**config.mk**
```make
export PLATFORM = ihp-sg13g2
export DESIGN_NAME = ram_fifo_ctrl
export DESIGN_NICKNAME = d
export VERILOG_FILES = /design/src/rtl/ram_fifo_pkg.sv /design/src/rtl/ram_fifo_obuf.sv /design/src/rtl/ram_fifo_ctrl.sv
export SDC_FILE = /design/constraint.sdc
export NUM_CORES = 1
export LEC_CHECK = 0
export ABC_AREA = 1
export BUFFER_PORTS_ARGS = -buffer_cell sg13g2_buf_2
export CAP_MARGIN = 0
export CORE_MARGIN = 20
export CORE_UTILIZATION = 25
export CTS_BUF_LIST = sg13g2_buf_16
export CTS_CLUSTER_SIZE = 5
export DETAILED_ROUTE_END_ITERATION = 12
export PLACE_DENSITY = 0.55
export SYNTH_ARGS = -nofsm -noshare
export SYNTH_HDL_FRONTEND = slang
export SYNTH_SLANG_ARGS = --single-unit
```
**constraint.sdc**
```tcl
create_clock -name clk -period 1.5 [get_ports clk]
set_input_delay 0.3 -clock clk [delete_from_list [all_inputs] [get_ports clk]]
set_output_delay 0.3 -clock clk [all_outputs]
set_load 0.01 [all_outputs]
```
**src/rtl/ram_fifo_pkg.sv**
```systemverilog
// Shared defaults and types for the RAM-backed streaming FIFO controller.
package ram_fifo_pkg;

  localparam int unsigned FIFO_ADDR_W = 4;
  localparam int unsigned FIFO_DATA_W = 8;
  localparam int unsigned FIFO_DEPTH  = 16;
  localparam int unsigned FIFO_CNT_W  = FIFO_ADDR_W + 2;

  typedef enum logic [1:0] {
    PORT_IDLE  = 2'd0,
    PORT_WRITE = 2'd1,
    PORT_READ  = 2'd2
  } port_op_e;

endpackage

```
**src/rtl/ram_fifo_obuf.sv**
```systemverilog
// Two-entry in-order output buffer: absorbs RAM read data and presents the head word.
module ram_fifo_obuf #(
  parameter int unsigned DATA_W = 8
) (
  input  logic              clk,
  input  logic              rst,
  input  logic              push,
  input  logic [DATA_W-1:0] push_data,
  input  logic              pop,
  output logic [1:0]        ob_cnt,
  output logic              m_valid,
  output logic [DATA_W-1:0] m_data
);

  logic [DATA_W-1:0] mem_q [2];
  logic [DATA_W-1:0] mem_d [2];
  logic              head_q, head_d;
  logic [1:0]        cnt_q, cnt_d;
  logic              valid_q, valid_d;
  logic [DATA_W-1:0] data_q, data_d;
  logic              tail;
  logic              do_pop;

  // Tail sits one past the head when a single entry is held, on the head otherwise.
  always_comb begin
    mem_d   = mem_q;
    head_d  = head_q;
    tail    = head_q ^ cnt_q[0];
    do_pop  = pop & valid_q;
    if (push) mem_d[tail] = push_data;
    if (do_pop) head_d = ~head_q;
    cnt_d   = cnt_q + 2'(push) - 2'(do_pop);
    valid_d = (cnt_d != 2'd0);
    data_d  = mem_d[head_d];
  end

  always_ff @(posedge clk) begin
    if (rst) begin
      mem_q   <= '{default: '0};
      head_q  <= 1'b0;
      cnt_q   <= 2'd0;
      valid_q <= 1'b0;
      data_q  <= '0;
    end else begin
      mem_q   <= mem_d;
      head_q  <= head_d;
      cnt_q   <= cnt_d;
      valid_q <= valid_d;
      data_q  <= data_d;
    end
  end

  assign ob_cnt  = cnt_q;
  assign m_valid = valid_q;
  assign m_data  = data_q;

endmodule

```
**src/rtl/ram_fifo_ctrl.sv**
```systemverilog
// FIFO controller sharing one single-port RAM between stream writes and reads.
module ram_fifo_ctrl
  import ram_fifo_pkg::*;
#(
  parameter int unsigned ADDR_W = FIFO_ADDR_W,
  parameter int unsigned DATA_W = FIFO_DATA_W,
  parameter int unsigned DEPTH  = FIFO_DEPTH
) (
  input  logic              clk,
  input  logic              rst,
  input  logic              s_valid,
  output logic              s_ready,
  input  logic [DATA_W-1:0] s_data,
  output logic              m_valid,
  input  logic              m_ready,
  output logic [DATA_W-1:0] m_data,
  output logic [ADDR_W+1:0] count,
  output logic              full,
  output logic              empty,
  output logic              ram_we,
  output logic [ADDR_W-1:0] ram_addr,
  output logic [DATA_W-1:0] ram_din,
  input  logic [DATA_W-1:0] ram_dout
);

  localparam int unsigned RCNT_W = ADDR_W + 1;
  localparam int unsigned CNT_W  = ADDR_W + 2;

  logic [ADDR_W-1:0] wr_ptr_q, wr_ptr_d;
  logic [ADDR_W-1:0] rd_ptr_q, rd_ptr_d;
  logic [RCNT_W-1:0] ram_cnt_q, ram_cnt_d;
  logic              inflight_q, inflight_d;
  logic [CNT_W-1:0]  count_q, count_d;
  logic              full_q, full_d;
  logic              empty_q, empty_d;

  logic [1:0]        ob_cnt;
  logic              ob_pop;
  logic              rd_elig;
  logic              rd_urgent;
  logic              s_hs;
  port_op_e          op;

  assign ob_pop = m_valid & m_ready;

  // Port arbitration: a starving output buffer beats writes, writes beat refills.
  always_comb begin
    rd_elig   = (ram_cnt_q != '0) &&
                ((3'(ob_cnt) + 3'(inflight_q)) < (3'd2 + 3'(ob_pop)));
    rd_urgent = rd_elig && (ob_cnt == 2'd0) && !inflight_q;
    op        = PORT_IDLE;
    if (!rst) begin
      if (rd_urgent)                op = PORT_READ;
      else if (s_valid && !full_q)  op = PORT_WRITE;
      else if (rd_elig)             op = PORT_READ;
    end
  end

  assign s_ready  = !rst && !full_q && !rd_urgent;
  assign s_hs     = s_valid & s_ready;
  assign ram_we   = (op == PORT_WRITE);
  assign ram_addr = (op == PORT_WRITE) ? wr_ptr_q : (rst ? '0 : rd_ptr_q);
  assign ram_din  = (op == PORT_WRITE) ? s_data : '0;

  always_comb begin
    wr_ptr_d   = wr_ptr_q;
    rd_ptr_d   = rd_ptr_q;
    ram_cnt_d  = ram_cnt_q;
    inflight_d = 1'b0;
    case (op)
      PORT_WRITE: begin
        wr_ptr_d  = wr_ptr_q + ADDR_W'(1);
        ram_cnt_d = ram_cnt_q + RCNT_W'(1);
      end
      PORT_READ: begin
        rd_ptr_d   = rd_ptr_q + ADDR_W'(1);
        ram_cnt_d  = ram_cnt_q - RCNT_W'(1);
        inflight_d = 1'b1;
      end
      default: ;
    endcase
    count_d = count_q + CNT_W'(s_hs) - CNT_W'(ob_pop);
    full_d  = (ram_cnt_d == RCNT_W'(DEPTH));
    empty_d = (count_d == '0);
  end

  always_ff @(posedge clk) begin
    if (rst) begin
      wr_ptr_q   <= '0;
      rd_ptr_q   <= '0;
      ram_cnt_q  <= '0;
      inflight_q <= 1'b0;
      count_q    <= '0;
      full_q     <= 1'b0;
      empty_q    <= 1'b1;
    end else begin
      wr_ptr_q   <= wr_ptr_d;
      rd_ptr_q   <= rd_ptr_d;
      ram_cnt_q  <= ram_cnt_d;
      inflight_q <= inflight_d;
      count_q    <= count_d;
      full_q     <= full_d;
      empty_q    <= empty_d;
    end
  end

  // Read data returns one edge after issue; a read cut off by reset is dropped.
  ram_fifo_obuf #(
    .DATA_W (DATA_W)
  ) u_obuf (
    .clk       (clk),
    .rst       (rst),
    .push      (inflight_q),
    .push_data (ram_dout),
    .pop       (ob_pop),
    .ob_cnt    (ob_cnt),
    .m_valid   (m_valid),
    .m_data    (m_data)
  );

  assign count = count_q;
  assign full  = full_q;
  assign empty = empty_q;

endmodule
```
==> run_results.csv, run 1 <==
group,metric,value,unit
cts,cts_tree,"done",
timing,rsz0062_at_grt,"true",
setup_path,path_cells,"xnor2_1 -> nand2_1 -> nand2_2 -> nand3_1 -> nand3_1 -> buf_2 -> buf_8 -> buf_8 -> buf_16 -> nor2b_1 -> buf_2",
route,wl_per_cell,19.6,um
cts,cts_buffers,9,
cts,cts-root-buf,"buf_16",
power_and_ir_drop,p_per_area,867,nW/um^2
synthesis,yosysTopAreaCellShare,53.5,%
cells_and_area,multiInputGateArea,1970,sq um
route,routed-via-count,2210,
power_and_ir_drop,power.total,5.58,mW
placed_design,place_congestion,0.477,
floorplanning,initial_utilization,25.7,%
power_and_ir_drop,p_leak,739,nW
synthesis,synth_cell_type_count,26,
setup_path,crit_path_max_fanout,8,
setup_path,r2r-start,"inflight_q$_SDFF_PP0_",
setup_path,path_class,"register to primary output",
timing,skew,0.00123,ns
floorplanning,coreArea,17800,sq um
timing,max_slew.worst_pin.slew,0.201,ns
timing,drv_fanout,0,
cells_and_area,drive_above_1_share,21.8,%
synthesis,synth_top_flop_cell,"dfrbpq_1",
setup_path,ff2ff_path_depth,16,
setup_path,crit_end,"ram_din[1]",
floorplanning,io_pins,51,
global_routing,gr-total-overflow,0,
cells_and_area,fillers,1203,
cells_and_area,area_growth,40.6,%
global_routing,grt_max_degree,9,
floorplanning,die_h,175,um
cts,cts_buffer_depth,2,
floorplanning,row_count,35,
setup_path,crit_cells,11,
setup_path,max_stage_delay,0.19,ns
setup_path,r2r_slack,-0.07,ns
route,routed_via_density,4.77,
floorplanning,dieArea,30700,sq um
timing,clock.fmax,0.636,GHz
timing,worst_slack,-0.0720,ns
synthesis,synth_warnings,1,
synthesis,ys_seq_area_share,53.5,%
global_routing,antenna_found_initial,0,
synthesis,ys_ff_latch,50,
cts,postCtsHoldBufs,0,
run_status,failed_checks,"negative setup slack",
synthesis,synthTopCellsByArea,"dfrbpq_1, nor2_1, o21ai_1, nand2b_1, nand2_1",
timing,slew_viol_final,0,
synthesis,synth_most_common_cell,"dfrbpq_1",
timing,fin_crit,1.57,ns
cts,insertion_delay,0.16,ns
global_routing,track_usage,3.96,%
run_status,status,"finished with violations",
synthesis,synthCells,293,
global_routing,first_global_vias,2267,
synthesis,avgSynthCellArea,15.6,sq um
route,dr.pass1.iters,3,
setup_path,crit_buf_inv,5,
route,drt_iter0_markers,73,
cts,cts-htree-levels,3,
timing,hold_violations,0,
cells_and_area,seq_area,2450,sq um
synthesis,synthTopCellsByCount,"dfrbpq_1, nor2_1, o21ai_1",
placed_design,io_buffers,50,
placed_design,dp_hpwl,6810,um
worst_hold_path,holdCritPathClass,"register to register",
setup_path,end_kind,"primary output",
timing,slew_headroom,92.0,%
cells_and_area,antenna_cells,0,
floorplanning,nWellTaps,0,
setup_path,worstSetupStartpointType,"register",
synthesis,syn_area,4580,sq um
global_routing,grt_pass1_wl,13700,um
setup_path,crit_family,"buffers and inverters",
route,remaining_drc_errors,0,
setup_path,critPathLaunch,"inflight_q$_SDFF_PP0_",
setup_path,cp.required,1.20,ns
floorplanning,die_width,175,um
route,finalWirelength,9050,um
timing,post-route-period-util,105,%
timing,hold_ws,0.311,ns
power_and_ir_drop,ir_drop,9.10,mV
cells_and_area,final_core_util,36.1,%
synthesis,synth_top_cell_by_area,"dfrbpq_1",
timing,setup_viol,15,
setup_path,reg2reg_to,"empty$_SDFF_PP1_",
run,drv_cap,0,
cts,cts_num_sinks,50,
setup_path,cpMaxStageDelayCell,"dfrbpq_2",
setup_path,critPathArrivalTime,1.27,ns
route,ant_nets,0,
cells_and_area,nNetsFinal,479,
cts,clkSlewWorstSetupHoldPaths,0.02,ns
-- repair_timing --
item                       4_1_cts  5_1_grt
resized for setup                9       28
setup endpoints to repair       14       24
pin swaps                        5        7
setup buffers                    6       11
-- per-stage QoR --
step                      instance area [sq um]  worst slack, ns  std cells  TNS, ns
after global placement                     5660           -0.114        431   -0.823
after CTS                                  6160         0.000422        452        0
final                                      6440          -0.0720        463   -0.728
after floorplan                            4940          0.00115        342        0
after detailed placement                   5660           -0.135        431    -1.35
after global routing                       6440           -0.225        463    -3.04
-- final cells by class --
type / instances / share of cell area (%)
inverter: 25 / 2.42
timing repair buffer: 114 / 16.5
clock inverter: 6 / 0.507
tie: 50 / 5.64
clock buffer: 9 / 6.34
sequential: 50 / 38.1
multi-input combinational: 209 / 30.5
-- cells in the final DEF, fill, tap and decap left out --
cell / instances
nand3b_1: 1
dfrbpq_1: 47
nor3_2: 1
buf_2: 53
nand2_1: 24
inv_2: 1
nor2_2: 3
nand4_1: 3
nor4_2: 1
a21o_1: 1
dfrbpq_2: 3
a21oi_1: 7
inv_8: 1
o21ai_1: 32
nor2b_1: 4
inv_4: 1
xnor2_1: 12
inv_1: 28
nor3_1: 8
nor2b_2: 8
buf_16: 10
tiehi: 50
a21oi_2: 1
buf_1: 54
nand2b_1: 27
and3_1: 1
xor2_1: 4
buf_8: 6
nand3_1: 16
and2_1: 3
nor2_1: 40
nand2_2: 12
-- power by group --
group | switching [mW] | internal, mW | total (mW)
combinational | 0.934 | 0.898 | 1.83
clock | 0.411 | 0.884 | 1.30
sequential | 0.126 | 2.33 | 2.46
total | 1.47 | 4.11 | 5.58
-- tightest hold or removal path, delay by kind of cell, from the launching register on --
family	cells	cell delay, ns
AOI/OAI and AO/OA	1	0.06
DFF	1	0.16
buffers and inverters	1	0.06
-- kinds of logic (layout without fill, tap and decap cells) --
kind of cell	after synthesis	after routing	share of synthesized area (%)
xor+xnor	16	16	5.07
other cells	1	50	0.158
buf+inv	33	154	4.71
simple gates	152	152	28.2
flops	50	50	53.5
compound gates	41	41	8.32
-- state kept, by name, summed over array words and instances, names as in the netlist --
signal and cells:
empty 1, rd_ptr_q 4, u_obuf.m_data 8, full 1, u_obuf.ob_cnt 2, wr_ptr_q 4
u_obuf.head_q 1, inflight_q 1, count 6, ram_cnt_q 5, u_obuf.m_valid 1, u_obuf.mem_q 16
-- metal layers --
| metal | wire length, um | share of wire [%] | GRT usage [%] | vias up |
|---|---|---|---|---|
| Metal1 | - | - | - | 1263 |
| Metal2 | 5470 | 60 | 10.5 | 933 |
| Metal3 | 3500 | 39 | 5.91 | 14 |
| Metal4 | 83 | 0.92 | 0 | 0 |
| Metal5 | 0 | 0 | 0 | - |
-- worst min-delay path by stage --
stage                                        start                  endpoint  slack (ns)  depth (start not counted)
after floorplan           wr_ptr_q[1]$_SDFFE_PP0P_  wr_ptr_q[1]$_SDFFE_PP0P_        0.28                          2
after global placement    wr_ptr_q[0]$_SDFFE_PP0P_  wr_ptr_q[0]$_SDFFE_PP0P_        0.30                          2
after detailed placement  wr_ptr_q[1]$_SDFFE_PP0P_  wr_ptr_q[1]$_SDFFE_PP0P_        0.30                          2
after CTS                 wr_ptr_q[1]$_SDFFE_PP0P_  wr_ptr_q[1]$_SDFFE_PP0P_        0.31                          2
after global routing      wr_ptr_q[0]$_SDFFE_PP0P_  wr_ptr_q[0]$_SDFFE_PP0P_        0.33                          2
final                     wr_ptr_q[3]$_SDFFE_PP0P_  wr_ptr_q[3]$_SDFFE_PP0P_        0.31                          2
Power figures use the tool's default switching activity.
==> run 2: changes to the inputs <==
BUFFER_PORTS_ARGS = not set   (was -buffer_cell sg13g2_buf_2)
DONT_BUFFER_PORTS = 1   (was not set)
PLACE_DENSITY = 0.51   (was 0.55)
==> run 2 against run 1 <==
- the flow still finishes with violations (negative setup slack)
- routed wire length shrank 10%
- sequential share of layout area is 4.2 points higher
- core utilization down 3.6 points
- via count down 9.5%
- sequential cell count did not move
- clock-buffer cell count unchanged
- maximum frequency increased by 4.7%
- clock power is essentially flat
- first-iteration DRC count down 52%
- critical path type is now register to register
- critical endpoint is now count[5]$_SDFF_PP0_
==> run_results.csv, run 2 (synthesis results as in run 1) <==
group,metric,value,unit
cells_and_area,antenna_cells,0,
cts,postCtsHoldBufs,0,
global_routing,track_usage,3.71,%
route,remaining_drc_errors,0,
cts,cts-root-buf,"buf_16",
floorplanning,nWellTaps,0,
cells_and_area,nNetsFinal,418,
setup_path,worstSetupStartpointType,"register",
global_routing,antenna_found_initial,0,
floorplanning,row_count,35,
route,wl_metal3,3330,um
route,ant_nets,0,
placed_design,dp_hpwl,6160,um
timing,skew,0.00342,ns
floorplanning,initial_utilization,25.7,%
power_and_ir_drop,ir_drop,10.2,mV
timing,drv_fanout,0,
cells_and_area,final_cell_mix,"tiehi, dfrbpq_1, buf_1",
setup_path,critPathArrivalTime,1.55,ns
cts,cts_buffer_depth,2,
global_routing,grt_max_degree,38,
placed_design,place_congestion,0.457,
cts,cts_tree,"done",
floorplanning,dieArea,30700,sq um
setup_path,ff2ff_path_depth,18,
run,drv_cap,0,
worst_hold_path,worst_hold_path.endpoint,"u_obuf.mem_q[10]$_SDFF_PP0_",
timing,hold_violations,0,
cells_and_area,largest_reg_flops,16,
timing,clock.fmax,0.666,GHz
setup_path,path_cells,"buf_1 -> nand2_2 -> nand2_1 -> nand2_2 -> nand3_1 -> nand3_1 -> buf_2 -> buf_1 -> nand3_1 -> nand2_1 -> nor2_2 -> nand3_1 -> nand2_1 -> nand2_1 -> nand2_1 -> nand3_1 -> buf_1 -> inv_1",
setup_path,cp.required,1.55,ns
placed_design,io_buffers,0,
setup_path,crit_buf_inv,5,
cells_and_area,fillers,1188,
placed_design,dp_slack,-0.0470,ns
setup_path,end_kind,"register",
worst_hold_path,hold_path_depth,1,
route,routed_via_density,4.98,
worst_hold_path,hp-start,"rst",
cells_and_area,final_common_cell,"tiehi",
timing,setup_viol,1,
setup_path,crit_path_max_fanout,3,
timing,slew_headroom,91.6,%
timing,fin_crit,1.50,ns
run_status,status,"finished with violations",
global_routing,first_global_vias,2047,
timing,slew_viol_final,0,
setup_path,cpMaxStageDelayCell,"dfrbpq_2",
global_routing,grt_pass1_wl,12700,um
route,routed-via-count,2000,
global_routing,gr-total-overflow,0,
timing,worst_slack,-0.00159,ns
cts,clkSlewWorstSetupHoldPaths,0.02,ns
route,drt_iter0_markers,35,
setup_path,reg2reg_to,"count[5]$_SDFF_PP0_",
power_and_ir_drop,power.total,5.23,mW
timing,post-route-period-util,100,%
route,wl_metal2,4710,um
setup_path,crit_family,"simple AND/OR/NAND/NOR gates",
route,finalWirelength,8130,um
floorplanning,coreArea,17800,sq um
setup_path,max_stage_delay,0.19,ns
cts,cts_num_sinks,50,
cells_and_area,top_register,"u_obuf.mem_q",
floorplanning,die_h,175,um
setup_path,r2r-start,"inflight_q$_SDFF_PP0_",
power_and_ir_drop,p_leak,778,nW
timing,hold_ws,0.199,ns
cells_and_area,drive_above_1_share,11.9,%
cts,insertion_delay,0.16,ns
timing,max_slew.worst_pin.slew,0.210,ns
route,wl_per_cell,20.2,um
floorplanning,io_pins,51,
run_status,failed_checks,"negative setup slack",
route,dr.pass1.iters,4,
setup_path,path_class,"register to register",
cts,cts_buffers,9,
cts,cts-htree-levels,3,
worst_hold_path,holdCritPathClass,"primary input to register",
floorplanning,die_width,175,um
route,metal4_length,89,um
cells_and_area,area_growth,26.4,%
power_and_ir_drop,p_per_area,903,nW/um^2
timing,rsz0062_at_grt,"true",
setup_path,r2r_slack,-0.002,ns
cells_and_area,final_core_util,32.4,%
## run 2: cell types whose count changed in the layout (fill, tap and decap cells not counted), moves of 3 or more
cell and change:
buf_8 -5, buf_2 -48, buf_4 +3, buf_1 -10
## run 2: layer usage
layer | share of wire, % | track usage (%)
Metal2 | 58 | 9.49
Metal3 | 41 | 5.76
Metal4 | 1.1 | 0.0294
Metal5 | 0 | 0
## run 2: layout make-up
type,count,area (sq um),area share [%]
multi-input cells,209,1960,33.8
flip-flops and latches,50,2450,42.4
inverters,25,145,2.51
clock buffers,9,408,7.05
clock inverters,6,32.7,0.564
tie cells,50,363,6.27
repair buffers,53,432,7.46
## run 2: how the worst max path moves through the flow
| stage | start | cells past startpoint | slack, ns | to |
|---|---|---|---|---|
| 2_1_floorplan | m_ready | 16 | 0.001 | empty$_SDFF_PP1_ |
| 3_3_place_gp | m_ready | 13 | -0.02 | full$_SDFF_PP0_ |
| 3_5_place_dp | m_ready | 10 | -0.05 | ram_din[0] |
| 4_1_cts | u_obuf.ob_cnt[0]$_SDFF_PP0_ | 17 | 0.00008 | count[5]$_SDFF_PP0_ |
| 5_1_grt | inflight_q$_SDFF_PP0_ | 17 | -0.19 | count[5]$_SDFF_PP0_ |
| 6_report | inflight_q$_SDFF_PP0_ | 18 | -0.002 | count[5]$_SDFF_PP0_ |
## run 2: where the power goes
| part | internal (mW) | switching, mW |
|---|---|---|
| clock | 0.884 | 0.409 |
| sequential | 2.33 | 0.154 |
| combinational | 0.667 | 0.786 |
## run 2: worst register-to-register path: cells and delay by family, from the launching register on
family                 cells  stage delay [ns]
and+or+nand+nor           13             0.84
DFF                        1             0.19
buffers and inverters      5             0.37
## run 2: stage by stage
stage | setup TNS [ns] | instances | instance area, sq um
final | -0.00159 | 402 | 5790
after global routing | -2.12 | 402 | 5790
after CTS | 0 | 399 | 5740
after detailed placement | -0.361 | 381 | 5230
after global placement | -0.114 | 381 | 5230
after floorplan | 0 | 342 | 4940
## run 2: timing repair
action,CTS,global route
pin swaps,4,5
gates cloned,0,0
endpoints found under the setup margin,14,21
setup buffers,3,4
gates resized for setup,16,8
==> run 3: changes to the inputs <==
CORE_MARGIN = 25   (was 20)
SETUP_SLACK_MARGIN = 0.15   (was not set)
SYNTH_HIERARCHICAL = 1   (was not set)
==> run 3 against run 2 <==
- critical endpoint is now ram_addr[0]
- register-to-register slack better by 0.03 ns
- maximum frequency is 1.7% higher
- the flow now finishes without violations
- combinational power grew 17%
- first-iteration DRC count is 63% higher
- die area rose by 18%
- core utilization is 0.54 points higher
- clock-buffer cell count is the same
- area after synthesis grew 7.4%
- highest routed layer unchanged
- routed wire length up 20%
==> run_results.csv, run 3 <==
group,metric,value,unit
cells_and_area,final_common_cell,"tiehi",
cells_and_area,final_area,6270,sq um
cts,cts-root-buf,"buf_16",
timing,hold_violations,0,
worst_hold_path,hold_path_depth,1,
floorplanning,io_pins,51,
global_routing,gr-total-overflow,0,
cts,cts_num_sinks,50,
cells_and_area,final_cells,446,
worst_hold_path,holdCritPathClass,"primary input to register",
floorplanning,die_h,190,um
placed_design,dp_hpwl,7360,um
cells_and_area,antenna_cells,0,
global_routing,antenna_found_initial,0,
floorplanning,initial_utilization,25.9,%
timing,max_slew.worst_pin.slew,0.192,ns
synthesis,ys_ff_latch,50,
cts,insertion_delay,0.16,ns
timing,hold_ws,0.194,ns
power_and_ir_drop,ir_drop,17.2,mV
worst_hold_path,hp-start,"rst",
run,drv_cap,0,
floorplanning,dieArea,36200,sq um
placed_design,dp_slack,0.00790,ns
timing,drv_fanout,0,
timing,tns,0,ns
setup_path,worstSetupStartpointType,"register",
cells_and_area,top_register,"u_obuf/mem_q",
timing,slew_headroom,92.3,%
cts,cts_tree,"done",
setup_path,reg2reg_to,"full$_SDFF_PP0_",
setup_path,end_kind,"primary output",
route,finalWirelength,9760,um
placed_design,io_buffers,0,
floorplanning,row_count,36,
route,drt_iter0_markers,57,
synthesis,synthTopCellsByArea,"dfrbpq_1, nand2_1, nor2_1, inv_1, nand3_1",
synthesis,synth_top_flop_cell,"dfrbpq_1",
setup_path,ff2ff_path_depth,15,
timing,fin_crit,1.48,ns
synthesis,synthTopCellsByCount,"nand2_1, nor2_1, dfrbpq_1",
global_routing,grt_pass1_wl,15200,um
route,remaining_drc_errors,0,
global_routing,track_usage,3.78,%
synthesis,avgSynthCellArea,14.5,sq um
synthesis,ys_seq_area_share,49.8,%
floorplanning,coreArea,19000,sq um
route,ant_nets,0,
cts,cts_buffer_depth,2,
global_routing,first_global_vias,2390,
cells_and_area,nNetsFinal,462,
placed_design,postPlaceCellArea,5410,sq um
timing,post-route-period-util,98.5,%
route,wl_per_cell,21.9,um
timing,clock.fmax,0.677,GHz
cts,cts_buffers,9,
placed_design,place_congestion,0.594,
floorplanning,die_width,190,um
synthesis,synth_top_cell_by_area,"dfrbpq_1",
route,routed_via_density,5.08,
cts,postCtsHoldBufs,0,
setup_path,r2r_slack,0.03,ns
synthesis,synth_cell_type_count,27,
power_and_ir_drop,p_leak,826,nW
route,routed-via-count,2265,
synthesis,synthCells,340,
cts,clkSlewWorstSetupHoldPaths,0.02,ns
timing,skew,0.00383,ns
setup_path,critPathArrivalTime,1.18,ns
setup_path,cp.required,1.20,ns
cells_and_area,area_growth,27.5,%
setup_path,path_class,"register to primary output",
synthesis,synth_warnings,4,
setup_path,crit_path_max_fanout,4,
worst_hold_path,worst_hold_path.endpoint,"count[3]$_SDFF_PP0_",
timing,setup_viol,0,
timing,worst_slack,0.0232,ns
cells_and_area,largest_reg_flops,16,
global_routing,grt_max_degree,26,
timing,slew_viol_final,0,
synthesis,syn_area,4920,sq um
setup_path,r2r-start,"ram_cnt_q[3]$_SDFF_PP0_",
synthesis,yosysTopAreaCellShare,49.8,%
floorplanning,nWellTaps,0,
power_and_ir_drop,p_per_area,863,nW/um^2
cells_and_area,drive_above_1_share,20.4,%
placed_design,dpl.cell_count,406,
cts,cts-htree-levels,3,
cells_and_area,final_cell_mix,"tiehi, nor2_1, dfrbpq_1",
timing,rsz0062_at_grt,"true",
synthesis,synth_most_common_cell,"nand2_1",
run_status,status,"complete, no violations",
route,dr.pass1.iters,4,
[run 3: changes by cell type after synthesis, sizes merged, moves of 13 or more]
cell / previous run / this run
nand2: 36 / 63
nand2b: 27 / 2
inv: 25 / 43
o21ai: 32 / 16
a21oi: 8 / 23
nor2: 43 / 56
[run 3: metrics by stage]
step / power [mW] / util (%)
floorplan: 3.41 / -
global placement: 3.76 / 28.5
detailed placement: 3.78 / 28.5
CTS: 5.29 / 32.0
global route: 5.74 / 33.0
finish: 5.41 / 33.0
[run 3: layer usage]
metal / global-route usage, % / wire [um] / vias up
Metal5: 0 / 0 / -
Metal4: 0 / 88 / 0
Metal3: 6.31 / 4370 / 22
Metal2: 9.12 / 5310 / 979
Metal1: - / - / 1264
[run 3: cell type report]
class / count / area, sq um
inverters: 43 / 241
clock inverters: 6 / 32.7
multi-input cells: 236 / 2240
fillers: 1258 / 12700
repair buffers: 52 / 524
clock buffers: 9 / 408
tie cells: 50 / 363
flip-flops and latches: 50 / 2460
[run 3: power breakdown]
group	switching [mW]	internal [mW]	total, mW
registers	0.160	2.25	2.41
clock network	0.410	0.884	1.29
logic	0.953	0.750	1.70
[run 3: what timing repair did]
item | in CTS | in global routing
endpoints found under the hold margin | 0 | 0
setup buffers | 19 | 6
setup endpoints to repair | 21 | 29
gates resized for setup | 22 | 31
pin swaps | 12 | 14
[run 3: cells by family after synthesis]
family | after synthesis | share of synthesized area, %
compound gates | 40 | 8.45
xor+xnor | 13 | 3.84
buf+inv | 52 | 6.97
other cells | 2 | 0.295
flops | 50 | 49.8
simple gates | 183 | 30.6
[run 3: how the worst max path moves through the flow]
stage,startpoint,to,slack [ns]
2_1_floorplan,m_ready,empty$_SDFF_PP1_,0.12
3_3_place_gp,m_ready,full$_SDFF_PP0_,0.03
3_5_place_dp,m_ready,ram_din[4],0.008
4_1_cts,ram_cnt_q[3]$_SDFF_PP0_,ram_addr[1],0.07
5_1_grt,ram_cnt_q[2]$_SDFF_PP0_,full$_SDFF_PP0_,-0.13
6_report,inflight_q$_SDFF_PP0_,ram_addr[0],0.02
[run 3: worst max-delay path: stages (launching register included)]
cell      delay [ns]
dfrbpq_2        0.18
or2_1           0.12
nor2_2          0.07
nand3_1         0.11
nand3_1         0.08
buf_2           0.09
buf_8           0.08
inv_2           0.05
buf_8           0.08
o21ai_1         0.16
